## config.mk

```make
export PLATFORM = asap7
export DESIGN_NAME = mem_access_unit_flat
export DESIGN_NICKNAME = d
export VERILOG_FILES = /design/src/rtl/mem_pkg.sv /design/src/rtl/mem_access_unit_if.sv /design/src/rtl/mem_align_ext.sv /design/src/rtl/mem_access_unit.sv /design/src/flat_wrapper.sv
export SDC_FILE = /design/constraint.sdc
export NUM_CORES = 1
export LEC_CHECK = 0
export ABC_AREA = 0
export ABC_CLOCK_PERIOD_IN_PS = 370
export BUFFER_PORTS_ARGS = -buffer_cell BUFx4_ASAP7_75t_R
export CAP_MARGIN = 20
export CORE_ASPECT_RATIO = 1.75
export CORE_MARGIN = 1
export CORE_UTILIZATION = 41
export CORNER = TC
export DETAILED_ROUTE_END_ITERATION = 8
export HOLD_SLACK_MARGIN = 5.0
export PLACE_DENSITY = 0.7
export SKIP_LAST_GASP = 1
export SYNTH_ARGS = -nofsm -noshare
export SYNTH_HDL_FRONTEND = slang
export SYNTH_HIERARCHICAL = 1
export SYNTH_MINIMUM_KEEP_SIZE = 0
export SYNTH_SLANG_ARGS = --single-unit
```

## constraint.sdc

```tcl
# times in ps, capacitances in fF
create_clock -name clock -period 370 [get_ports clock]
set_input_delay 74 -clock clock [delete_from_list [all_inputs] [get_ports clock]]
set_output_delay 74 -clock clock [all_outputs]
set_load 1 [all_outputs]
```

## src/rtl/mem_pkg.sv

```systemverilog
// Shared definitions for the MEM-stage load/store unit: data width, RV32I
// load/store funct3 codes, FSM state encoding and request-decode helpers.
package mem_pkg;

  localparam int XLEN = 32;

  localparam logic [2:0] F3_B  = 3'b000;
  localparam logic [2:0] F3_H  = 3'b001;
  localparam logic [2:0] F3_W  = 3'b010;
  localparam logic [2:0] F3_BU = 3'b100;
  localparam logic [2:0] F3_HU = 3'b101;

  typedef enum logic [1:0] {
    ST_IDLE  = 2'd0,
    ST_READ  = 2'd1,
    ST_WRITE = 2'd2,
    ST_RESP  = 2'd3
  } state_t;

  // Stores have no unsigned variants, so only B/H/W are legal for them.
  function automatic logic f3_valid(input logic is_store, input logic [2:0] f3);
    logic ok;
    ok = 1'b0;
    case (f3)
      F3_B, F3_H, F3_W: ok = 1'b1;
      F3_BU, F3_HU:     ok = !is_store;
      default:          ok = 1'b0;
    endcase
    return ok;
  endfunction

  function automatic logic misaligned(input logic [2:0] f3, input logic [1:0] off);
    logic bad;
    bad = 1'b0;
    if (f3[1:0] == 2'b10) bad = (off != 2'b00);
    if (f3[1:0] == 2'b01) bad = off[0];
    return bad;
  endfunction

endpackage

```

## src/rtl/mem_access_unit_if.sv

```systemverilog
// Bundle of the pipeline request/response handshake and the data-RAM port
// of the load/store unit. The unit is the slave, pipeline + RAM the master.
interface mem_access_unit_if #(
  parameter int ADDR_W = 16
);
  import mem_pkg::*;

  // Handshake: a request transfers on the rising edge where req_valid and
  // req_ready are both 1; req_* are don't-care otherwise. resp_valid is a
  // single-cycle pulse with no back-pressure; resp_error qualifies it.
  logic              req_valid;
  logic              req_ready;
  logic              req_write;
  logic [2:0]        req_funct3;
  logic [XLEN-1:0]   req_addr;
  logic [XLEN-1:0]   req_store_data;

  logic              resp_valid;
  logic              resp_error;
  logic [XLEN-1:0]   resp_load_data;

  logic              ram_write_enable;
  logic [ADDR_W-1:0] ram_endereco;
  logic [XLEN-1:0]   ram_data_in;
  logic [XLEN-1:0]   ram_data_out;

  modport slave (
    input  req_valid, req_write, req_funct3, req_addr, req_store_data,
    input  ram_data_out,
    output req_ready, resp_valid, resp_error, resp_load_data,
    output ram_write_enable, ram_endereco, ram_data_in
  );

  modport master (
    output req_valid, req_write, req_funct3, req_addr, req_store_data,
    output ram_data_out,
    input  req_ready, resp_valid, resp_error, resp_load_data,
    input  ram_write_enable, ram_endereco, ram_data_in
  );

endinterface

```

## src/rtl/mem_align_ext.sv

```systemverilog
// Combinational lane logic: extracts and extends the addressed byte/half of a
// RAM word for loads, and merges store data into that word for sb/sh.
module mem_align_ext
  import mem_pkg::*;
(
  input  logic [2:0]      funct3_i,
  input  logic [1:0]      byte_off_i,
  input  logic [XLEN-1:0] word_i,
  input  logic [XLEN-1:0] store_data_i,
  output logic [XLEN-1:0] load_data_o,
  output logic [XLEN-1:0] merged_o
);

  logic [7:0]  byte_lane;
  logic [15:0] half_lane;

  always_comb begin
    byte_lane = word_i[{byte_off_i, 3'b000} +: 8];
    half_lane = word_i[{byte_off_i[1], 4'b0000} +: 16];

    load_data_o = '0;
    case (funct3_i)
      F3_B:    load_data_o = {{24{byte_lane[7]}}, byte_lane};
      F3_H:    load_data_o = {{16{half_lane[15]}}, half_lane};
      F3_W:    load_data_o = word_i;
      F3_BU:   load_data_o = {24'h0, byte_lane};
      F3_HU:   load_data_o = {16'h0, half_lane};
      default: load_data_o = '0;
    endcase

    // word_i is the old RAM word here, so untouched lanes are preserved.
    merged_o = word_i;
    case (funct3_i)
      F3_B:    merged_o[{byte_off_i, 3'b000} +: 8]     = store_data_i[7:0];
      F3_H:    merged_o[{byte_off_i[1], 4'b0000} +: 16] = store_data_i[15:0];
      F3_W:    merged_o = store_data_i;
      default: merged_o = word_i;
    endcase
  end

endmodule

```

## src/rtl/mem_access_unit.sv

```systemverilog
// MEM-stage load/store unit in front of a word-wide RAM without byte enables:
// validates requests, maps byte to word addresses, does RMW for sb/sh.
module mem_access_unit
  import mem_pkg::*;
#(
  parameter int ADDR_W = 16
) (
  input  logic             clock,
  input  logic             reset,
  mem_access_unit_if.slave bus,
  output state_t           dbg_state_o
);

  state_t              state_q;
  logic                write_q;
  logic                err_q;
  logic [2:0]          f3_q;
  logic [ADDR_W+1:0]   addr_q;
  logic [XLEN-1:0]     data_q;

  logic                req_err;
  logic [XLEN-1:0]     load_ext;
  logic [XLEN-1:0]     merged;

  always_comb begin
    req_err = !f3_valid(bus.req_write, bus.req_funct3)
           || misaligned(bus.req_funct3, bus.req_addr[1:0])
           || (|bus.req_addr[XLEN-1:ADDR_W+2]);
  end

  // Only the in-range address bits are kept; the rest are checked at accept.
  always_ff @(posedge clock) begin
    if (reset) begin
      state_q <= ST_IDLE;
      write_q <= 1'b0;
      err_q   <= 1'b0;
      f3_q    <= '0;
      addr_q  <= '0;
      data_q  <= '0;
    end else begin
      case (state_q)
        ST_IDLE: begin
          if (bus.req_valid) begin
            write_q <= bus.req_write;
            err_q   <= req_err;
            f3_q    <= bus.req_funct3;
            addr_q  <= bus.req_addr[ADDR_W+1:0];
            data_q  <= bus.req_store_data;
            if (req_err)
              state_q <= ST_RESP;
            else if (bus.req_write && bus.req_funct3 == F3_W)
              state_q <= ST_WRITE;
            else
              state_q <= ST_READ;
          end
        end
        ST_READ:  state_q <= write_q ? ST_WRITE : ST_RESP;
        ST_WRITE: state_q <= ST_RESP;
        ST_RESP:  state_q <= ST_IDLE;
        default:  state_q <= ST_IDLE;
      endcase
    end
  end

  mem_align_ext u_align (
    .funct3_i     (f3_q),
    .byte_off_i   (addr_q[1:0]),
    .word_i       (bus.ram_data_out),
    .store_data_i (data_q),
    .load_data_o  (load_ext),
    .merged_o     (merged)
  );

  // Write enable is gated by reset so an aborted RMW never reaches the RAM.
  always_comb begin
    bus.req_ready        = (state_q == ST_IDLE);
    bus.resp_valid       = (state_q == ST_RESP);
    bus.resp_error       = (state_q == ST_RESP) && err_q;
    bus.resp_load_data   = ((state_q == ST_RESP) && !err_q && !write_q) ? load_ext : '0;
    bus.ram_write_enable = (state_q == ST_WRITE) && !reset;
    bus.ram_endereco     = (state_q == ST_READ || state_q == ST_WRITE)
                           ? addr_q[ADDR_W+1:2] : '0;
    bus.ram_data_in      = (state_q == ST_WRITE) ? merged : '0;
    dbg_state_o          = state_q;
  end

endmodule

```

## src/flat_wrapper.sv

```systemverilog
// flat-port wrapper written by rule: the top's interface ports become plain ports
module mem_access_unit_flat import mem_pkg::*;
#(
  parameter int ADDR_W = 16
)
  (clock, reset, dbg_state_o, bus_req_valid, bus_req_write, bus_req_funct3, bus_req_addr, bus_req_store_data, bus_ram_data_out, bus_req_ready, bus_resp_valid, bus_resp_error, bus_resp_load_data, bus_ram_write_enable, bus_ram_endereco, bus_ram_data_in);
  mem_access_unit_if #(.ADDR_W(ADDR_W)) bus_i ();
  input  logic clock;
  input  logic reset;
  output state_t dbg_state_o;
  input wire logic [$bits(bus_i.req_valid)-1:0] bus_req_valid;
  input wire logic [$bits(bus_i.req_write)-1:0] bus_req_write;
  input wire logic [$bits(bus_i.req_funct3)-1:0] bus_req_funct3;
  input wire logic [$bits(bus_i.req_addr)-1:0] bus_req_addr;
  input wire logic [$bits(bus_i.req_store_data)-1:0] bus_req_store_data;
  input wire logic [$bits(bus_i.ram_data_out)-1:0] bus_ram_data_out;
  output wire logic [$bits(bus_i.req_ready)-1:0] bus_req_ready;
  output wire logic [$bits(bus_i.resp_valid)-1:0] bus_resp_valid;
  output wire logic [$bits(bus_i.resp_error)-1:0] bus_resp_error;
  output wire logic [$bits(bus_i.resp_load_data)-1:0] bus_resp_load_data;
  output wire logic [$bits(bus_i.ram_write_enable)-1:0] bus_ram_write_enable;
  output wire logic [$bits(bus_i.ram_endereco)-1:0] bus_ram_endereco;
  output wire logic [$bits(bus_i.ram_data_in)-1:0] bus_ram_data_in;
  assign bus_i.req_valid = bus_req_valid;
  assign bus_i.req_write = bus_req_write;
  assign bus_i.req_funct3 = bus_req_funct3;
  assign bus_i.req_addr = bus_req_addr;
  assign bus_i.req_store_data = bus_req_store_data;
  assign bus_i.ram_data_out = bus_ram_data_out;
  assign bus_req_ready = bus_i.req_ready;
  assign bus_resp_valid = bus_i.resp_valid;
  assign bus_resp_error = bus_i.resp_error;
  assign bus_resp_load_data = bus_i.resp_load_data;
  assign bus_ram_write_enable = bus_i.ram_write_enable;
  assign bus_ram_endereco = bus_i.ram_endereco;
  assign bus_ram_data_in = bus_i.ram_data_in;
  mem_access_unit #(.ADDR_W(ADDR_W)) u_core (.clock(clock), .reset(reset), .bus(bus_i), .dbg_state_o(dbg_state_o));
endmodule
```

=== After elaboration in Yosys (flattened, before gate mapping) ===
Cells that the tools add are included.

* Eq/ne operators: 14
* Multiplexer cells: 15
* Shift operators: 6
* Reduce and logical (&&, ||, !) cells: 21
* Add/sub/neg operators: 2

{| class="wikitable"
|+ Operator list
! cell !! number
|-
| case mux 32 bit (5 select lines) || 1
|-
| case mux 32 bit (3 select lines) || 1
|-
| bitwise mux 32 bit || 2
|-
| 2-to-1 mux 32 bit || 2
|-
| variable shift 16 x 7 -> 32 bit (first input constant) || 1
|-
| variable shift 8 x 7 -> 32 bit (first input constant) || 1
|-
| variable part select 16 x 7 -> 32 bit || 1
|-
| variable part select 32 x 6 -> 16 bit || 1
|-
| variable part select 32 x 6 -> 8 bit || 1
|-
| variable part select 8 x 7 -> 32 bit || 1
|-
| 2-to-1 mux 16 bit || 1
|-
| negation 5 -> 7 bit || 2
|-
| OR reduction 14 bit || 1
|-
| equality test 3 bit (second input constant) || 4
|-
| case mux 2 bit (4 select lines) || 1
|-
| equality test 2 bit (second input constant) || 3
|-
| equality test 3 x 1 -> 1 bit (second input constant) || 2
|-
| equality test 3 x 2 -> 1 bit (second input constant) || 2
|-
| logical NOT 3 bit || 2
|-
| 2-to-1 mux 2 bit || 3
|-
| logical AND 1 bit || 5
|-
| logical NOT 1 bit || 5
|-
| equality test 2 x 1 -> 1 bit (second input constant) || 2
|-
| logical OR 1 bit || 3
|-
| other kinds (8) || 10
|}

* Input bits: 103
* Output and inout bits: 86
* Register bits: 57

=== Longest topological paths before layout ===
Gate-level depths: netlist (run 1).

* Word-level depth: 9
* Depth in mapped cells: 8
* Gate-level depth less buffers: 6

=== Modules after synthesis ===
Netlist (run 1), hierarchy kept.

{| class="wikitable"
|+ Modules (own cells, without submodules)
! module !! sequential area each (sq um) !! cells each !! area an instance (sq um) !! instances
|-
| mem_access_unit || 16.621 || 348 || 42.530 || 1
|-
| mem_align_ext || 0.000 || 143 || 16.825 || 1
|}

=== Worst setup path after synthesis (run 1) ===
No wires, ideal clock.

* Path type: flip-flop to output port
* Start point: reg u_core.addr_q[1]
* End point: out bus_resp_load_data[21]
* Data arrival time: 244.5 ps
* Slack: 51.5 ps
* Cell stages (with the launch flop): 9
* Data required time: 296.0 ps
* Cells stage by stage: DFFHQNx1 INVx1 BUFx6f AND2x4 AO211x2 AO33x2 BUFx6f AO21x2 AND2x2

* Cells in the longest elaborated chain, start to end: 3
* Elaborated cells on any way between the ends: 4

{| class="wikitable"
|+ Ends and longest elaborated chain
! what !! RTL line !! text
|-
| start: declaration || mem_access_unit.sv:18 || <nowiki>logic [ADDR_W+1:0] addr_q;</nowiki>
|-
| start signal: assignment || mem_access_unit.sv:47 || <nowiki>addr_q <= bus.req_addr[ADDR_W+1:0];</nowiki>
|-
| variable part select 32 x 6 -> 16 bit / variable part select 32 x 6 -> 8 bit (equally long branches) || mem_align_ext.sv:19, mem_align_ext.sv:18 ||
|-
| case mux 32 bit (5 select lines) * || mem_align_ext.sv:22 || <nowiki>case (funct3_i)</nowiki>
|-
| net u_core.load_ext[21] || mem_access_unit.sv:22 || <nowiki>logic [XLEN-1:0] load_ext;</nowiki>
|-
| 2-to-1 mux 32 bit * || mem_access_unit.sv:79 || <nowiki>bus.resp_load_data = ((state_q == ST_RESP) && !err_q && !write_q) ? load_ext : '0;</nowiki>
|-
| end: declaration || flat_wrapper.sv:20 || <nowiki>output wire logic [$bits(bus_i.resp_load_data)-1:0] bus_resp_load_data;</nowiki>
|}

The timed path passes the listed nets; every way through them passes the cells marked *.

=== Worst setup path after layout (run 1) ===
* Start point: reg u_core.f3_q[0]
* End point: out bus_ram_data_in[9]

* Cells in the longest elaborated chain, start to end: 3
* Elaborated cells on any way between the ends: 5

{| class="wikitable"
|+ Ends and longest elaborated chain
! what !! RTL line !! text
|-
| start: declaration || mem_access_unit.sv:17 || <nowiki>logic [2:0] f3_q;</nowiki>
|-
| start signal: assignment || mem_access_unit.sv:46 || <nowiki>f3_q <= bus.req_funct3;</nowiki>
|-
| equality test 3 x 2 -> 1 bit (tied with other cells) || mem_align_ext.sv:33 || <nowiki>case (funct3_i)</nowiki>
|-
| case mux 32 bit (3 select lines) * || mem_align_ext.sv:33 ||
|-
| net u_core.merged[9] || mem_access_unit.sv:23 || <nowiki>logic [XLEN-1:0] merged;</nowiki>
|-
| 2-to-1 mux 32 bit * || mem_access_unit.sv:83 || <nowiki>bus.ram_data_in = (state_q == ST_WRITE) ? merged : '0;</nowiki>
|-
| end: declaration || flat_wrapper.sv:23 || <nowiki>output wire logic [$bits(bus_i.ram_data_in)-1:0] bus_ram_data_in;</nowiki>
|}

Marked as above.

==> run metrics, run 1 <==
final core utilization=0.609; worst vdd ir=about 2.6 mV; design area=about 86 sq um; Netlist Area Pre-Place=59.4 sq um; sequential share of the synthesized area=0.280; minimum period implied by the final worst setup slack=393 ps; DRT M2 WL=about 600 um; Syn Inst Count=approximately 500; CP Max Fanout=8; IO Count=between 150 and 200; Crit path arrival time=around 320 ps; Reg power frac=0.309; via count=5759; Cell variety after synth=33; Cell Int Power=0.487 mW; crit end category=primary output; wirelength, routed=1.94 mm; status=complete, but fails checks; Post-Synthesis Mean Instance Area=roughly 0.12 sq um; Slew @ Worst Pin=~120 ps; Sw Share=0.306; Post-DP HPWL=approximately 1.5 mm; max-slew violations=0; CTS Root Cell=BUFx4; clock power share=0.254; failing checks=setup timing; Clock Latency Late Sink=approximately 60 ps; yosys warns=34; critical path required time=296 ps; area occupied by multi-input gates=roughly 37 sq um; H-tree depth=3; total length of routed M3 wires=946 um; WL M4=184 um; skew final=about 2.9 ps; Post-CTS Hold Fix Bufs=0; top sig layer=M7; PwrDens=between 8000 and 9000 nW/um^2; row count=between 50 and 60; max cap viols=0; final period utilization=1.06; Starting Density=0.420; Net Count, Synth=594; final hold vios=0; most frequent cells in the layout=BUFx4, AO21x1, OA211x2, DFFHQNx1, AND2x2; die height=17.9 um; Slew HR=0.610; Nets=roughly 780; type of origin of the critical path=flip-flop; sequential cell area=16.6 sq um; Comb pwr share=0.437; share of layout cells above drive strength 1=0.621; DRC violations left=0; first-pass GRT wire length=between 2 and 3 mm; grt ovf=0; fin worst setup slack=-22.9 ps; Initial DRT Pass Iterations=4; Post-Place Worst Slack=~9.0 ps; number of fill cells in the layout=roughly 770; Post-DRT Antenna Nets=0; Synth Register Bits=57; CTS Buf Count=9; antenna fix cells=0; port bufs=approximately 190; Core ar.=~140 sq um; Avg WL per Cell=~2.4 um; largest net degree at the start of global routing=57; Peak Freq=2.55 GHz; synth-to-layout area growth=45.0%; Final Setup Violations=64; die footprint=199 sq um; die width=approximately 11 um; most common cell after layout, fill and taps aside=BUFx4; hold crit path type=input port to flip-flop; placed inst area=79.8 sq um; total negative slack=-1130 ps; RSZ-0062 raised after global routing=yes; Placer Congestion=roughly 0.62; Pleak=roughly 92 nW; maximum buffer depth of the clock tree=2; vias in the first global route=about 5500; Global Route Usage Sum=0.115; Vias/cell=7.20; First DRT Iteration DRCs=~200; CTS tree=done; CTS Sinks=57; sw power=between 0.2 and 0.25 mW; Crit Path Category=flip-flop to primary output; Worst-path clk slew=22 ps
==> cell type report <==
type	instances	share of cell area
multi-input combinational	343	0.434
inverter	49	0.0276
sequential	57	0.193
timing repair buffer	219	0.280
tap	116	0.0393
clock inverter	2	0.00169
clock buffer	14	0.0237
==> Yosys cell counts (all sizes together) <==
cell | n | area, sq um
AND3 | 41 | 3.60
AND4 | 3 | 0.306
OAI21 | 4 | 0.467
AO31 | 1 | 0.233
DFFHQN | 57 | 16.6
INV | 49 | 2.23
XOR2 | 1 | 0.160
NOR2 | 18 | 1.57
OR3 | 2 | 0.175
AO33 | 1 | 0.146
OA211 | 64 | 7.46
AO222 | 31 | 5.42
OR5 | 1 | 0.117
AO211 | 4 | 0.933
NAND2 | 21 | 1.95
OR4 | 2 | 0.204
NOR3 | 1 | 0.160
AO221 | 9 | 1.31
AND2 | 44 | 3.97
XNOR2 | 1 | 0.160
OR2 | 1 | 0.0875
AO32 | 1 | 0.117
AO21 | 80 | 7.14
OA21 | 10 | 1.02
BUF | 44 | 3.78
==> worst max-delay path, cell delays in order, from the launching register on <==
cell,delay (ps)
DFFHQNx1,56
INVx2,20
INVx3,16
OA21x2,39
OAI21x1,34
AO222x2,51
AND3x1,21
BUFx4f,19
==> metrics by stage <==
stage	std cells	hold slack, ps	power, mW
after floorplan	491	82.9	0.427
after global placement	768	84.5	0.505
after detailed placement	768	84.6	0.507
after CTS	800	48.0	0.702
after global routing	800	44.9	0.722
final	800	49.3	0.702
==> power groups by stage <==
stage | Combinational [mW] | Sequential (mW) | Clock (mW)
6_report | 0.307 | 0.217 | 0.178
2_1_floorplan | 0.204 | 0.223 | 0
4_1_cts | 0.305 | 0.217 | 0.180
3_3_place_gp | 0.281 | 0.223 | 0
5_1_grt | 0.318 | 0.217 | 0.186
3_5_place_dp | 0.283 | 0.224 | 0
==> cell families (layout without fill, tap and decap cells) <==
kind of cell / Yosys count / count (layout) / synth area share
AO/OA/AOI/OAI: 205 / 207 / 0.409
AND/OR/NAND/NOR: 134 / 134 / 0.205
buffers and inverters: 93 / 284 / 0.101
flip-flops: 57 / 57 / 0.280
XOR/XNOR: 2 / 2 / 0.00540
==> timing repair <==
| item | CTS | global route |
|---|---|---|
| endpoints found under the setup margin | 64 | 64 |
| setup buffers | 11 | 1 |
| gates cloned | 5 | 0 |
| pin swaps | 39 | 21 |
| resized for setup | 101 | 2 |
| hold endpoints to repair | 0 | 0 |
==> path summary, 6_finish.rpt <==
path / startpoint / end / slack (ps) / cells after the start
worst max-delay path: u_core/f3_q[0] / bus_ram_data_in[9] / -23 / 7
worst min-delay path: bus_req_store_data[20] / u_core/data_q[20] / 49 / 2
worst max register to register: u_core/dbg_state_o[1] / u_core/addr_q[16] / 71 / 7
worst min register to register: u_core/addr_q[5] / u_core/addr_q[5] / 85 / 2
==> state kept, by name (all words and copies together), names as in the netlist <==
register,count
u_core/data_q,32
u_core/dbg_state_o,2
u_core/addr_q,18
u_core/write_q,1
u_core/err_q,1
u_core/f3_q,3
==> metal layers <==
layer | vias up | GRT usage
M1 | 2212 | -
M2 | 2966 | 0.205
M3 | 444 | 0.238
M4 | 133 | 0.0415
M5 | 2 | 0.0777
M6 | 2 | 0
M7 | - | 0.00427
(Power assumes the default switching activity.)
==> inputs of run 2 (changes only) <==
Settings changed: SETUP_SLACK_MARGIN set to 15.0.
==> run metrics, run 2 (synthesized netlist as in run 1, its figures left out) <==
die height=17.9 um (unchanged); skew final=3.01 ps (was 2.87 ps); row count=58 (unchanged); Placed Cells=768 (unchanged); Clock Latency Late Sink=60 ps (about the same); CP max-delay cell=DFFHQNx1 (unchanged); final core utilization=0.613 (was 0.609); PwrDens=8180 nW/um^2 (was 8160 nW/um^2); Avg WL per Cell=2.43 um (about the same); IO Count=189 (unchanged); design area=86.5 sq um (was 86.1 sq um); Top reg by flops=u_core/data_q (unchanged); max cap viols=0 (unchanged); hold crit path type=input port to flip-flop (unchanged); most common cell after layout, fill and taps aside=BUFx4 (unchanged); minimum period implied by the final worst setup slack=393 ps (about the same); critical path required time=296 ps (about the same); CP Max Fanout=8 (unchanged); CTS tree=done (unchanged); Starting Density=0.420 (unchanged); status=complete, but fails checks (unchanged); Vias/cell=7.21 (was 7.20); crit end category=primary output (unchanged); Pleak=93.1 nW (was 92.5 nW); grt ovf=0 (unchanged); synth-to-layout area growth=45.8% (was 45.0%); vias in the first global route=5518 (was 5519); largest net degree at the start of global routing=57 (unchanged); Peak Freq=2.55 GHz (about the same); wirelength, routed=1.95 mm (was 1.94 mm); Nets=786 (was 782); fin cells=804 (was 800); final period utilization=1.06 (about the same); CTS Sinks=57 (unchanged); Placer Congestion=0.619 (unchanged); clock power share=0.252 (was 0.254); Post-DP HPWL=1.52 mm (unchanged); Final Setup Violations=64 (unchanged); RSZ-0062 raised after global routing=yes (unchanged); Crit Path Category=flip-flop to primary output (unchanged); Post-DRT Antenna Nets=0 (unchanged); max-slew violations=0 (unchanged); Slew HR=0.599 (was 0.610); Reg power frac=0.306 (was 0.309); Tot Pwr=0.708 mW (was 0.702 mW); First DRT Iteration DRCs=221 (was 206); H-tree depth=3 (unchanged); DRC violations left=0 (unchanged); CTS Root Cell=BUFx4 (unchanged); final hold vios=0 (unchanged); Cell Int Power=0.492 mW (was 0.487 mW); via count=5793 (was 5759); Worst-path clk slew=22 ps (about the same); antenna fix cells=0 (unchanged); failing checks=setup timing (unchanged); total negative slack=-1133 ps (was -1130 ps); Core ar.=141 sq um (unchanged); placed inst area=79.8 sq um (unchanged); Initial DRT Pass Iterations=4 (unchanged); first-pass GRT wire length=2.88 mm (unchanged); Sw Share=0.305 (was 0.306); Global Route Usage Sum=0.115 (unchanged); worst hold slack=49.3 ps (about the same); CTS Buf Count=9 (unchanged); Slew @ Worst Pin=128 ps (was 125 ps); worst vdd ir=2.55 mV (about the same); Post-Place Worst Slack=9.03 ps (unchanged); Largest register FFs=32 (unchanged); fin worst setup slack=-22.6 ps (was -22.9 ps); Crit path arrival time=319 ps (about the same); CP peak stage delay=56 ps (about the same); CP cell instances=INVx2 -> INVx3 -> OA21x2 -> OAI21x1 -> AO222x2 -> AND3x1 -> BUFx4f (unchanged); port bufs=188 (unchanged); type of origin of the critical path=flip-flop (unchanged); share of layout cells above drive strength 1=0.624 (was 0.621); maximum buffer depth of the clock tree=2 (unchanged); die footprint=199 sq um (unchanged); die width=11.1 um (unchanged); biggest regs=u_core/data_q: 32 flops, u_core/addr_q: 18 flops, u_core/f3_q: 3 flops (unchanged); most frequent cells in the layout=BUFx4, AO21x1, OA211x2, DFFHQNx1, AND2x2 (unchanged); sw power=0.216 mW (was 0.215 mW); Comb pwr share=0.442 (was 0.437)
-- run 2: worst paths after layout --
path	start	endpoint	slack, ps	depth (start not counted)
worst min register to register	u_core/addr_q[5]	u_core/addr_q[5]	85	2
worst min-delay path	bus_req_store_data[20]	u_core/data_q[20]	49	2
worst max register to register	u_core/dbg_state_o[1]	u_core/addr_q[16]	67	7
worst max-delay path	u_core/f3_q[0]	bus_ram_data_in[9]	-23	7
-- run 2: area by class of cell --
| class | instances | area [sq um] |
|---|---|---|
| well taps | 116 | 3.38 |
| fillers | 770 | 54.7 |
| clock buffers | 14 | 2.04 |
| repair buffers | 223 | 24.6 |
| clock inverters | 2 | 0.146 |
| flip-flops and latches | 57 | 16.6 |
| inverters | 49 | 2.38 |
| multi-input cells | 343 | 37.4 |
-- run 2: layer usage --
layer	GRT usage	up-vias	wire, um
M2	0.205	2990	597
M3	0.238	443	958
M4	0.0415	134	187
M6	0	2	1
M7	0.00427	-	8
M1	-	2220	-
M5	0.0777	4	198
-- run 2: critical path, delay by kind of cell, from the launching register on --
family | cells | cell delay [ps]
buffers and inverters | 3 | 55
AND/OR/NAND/NOR | 1 | 21
AO/OA/AOI/OAI | 3 | 124
flip-flops | 1 | 56
-- run 2: repair_timing --
action / in CTS / in global routing
setup endpoints to repair: 65 / 81
setup buffers: 11 / 5
hold buffers: 0 / 0
gates cloned: 5 / 0
resized for setup: 102 / 5
pin swaps: 39 / 21
-- run 2: power groups by stage --
stage               Combinational (mW)  Clock, mW  Sequential (mW)
floorplan                        0.204          0            0.223
global placement                 0.281          0            0.223
detailed placement               0.283          0            0.224
CTS                              0.305      0.180            0.217
global route                     0.324      0.186            0.217
finish                           0.313      0.178            0.217
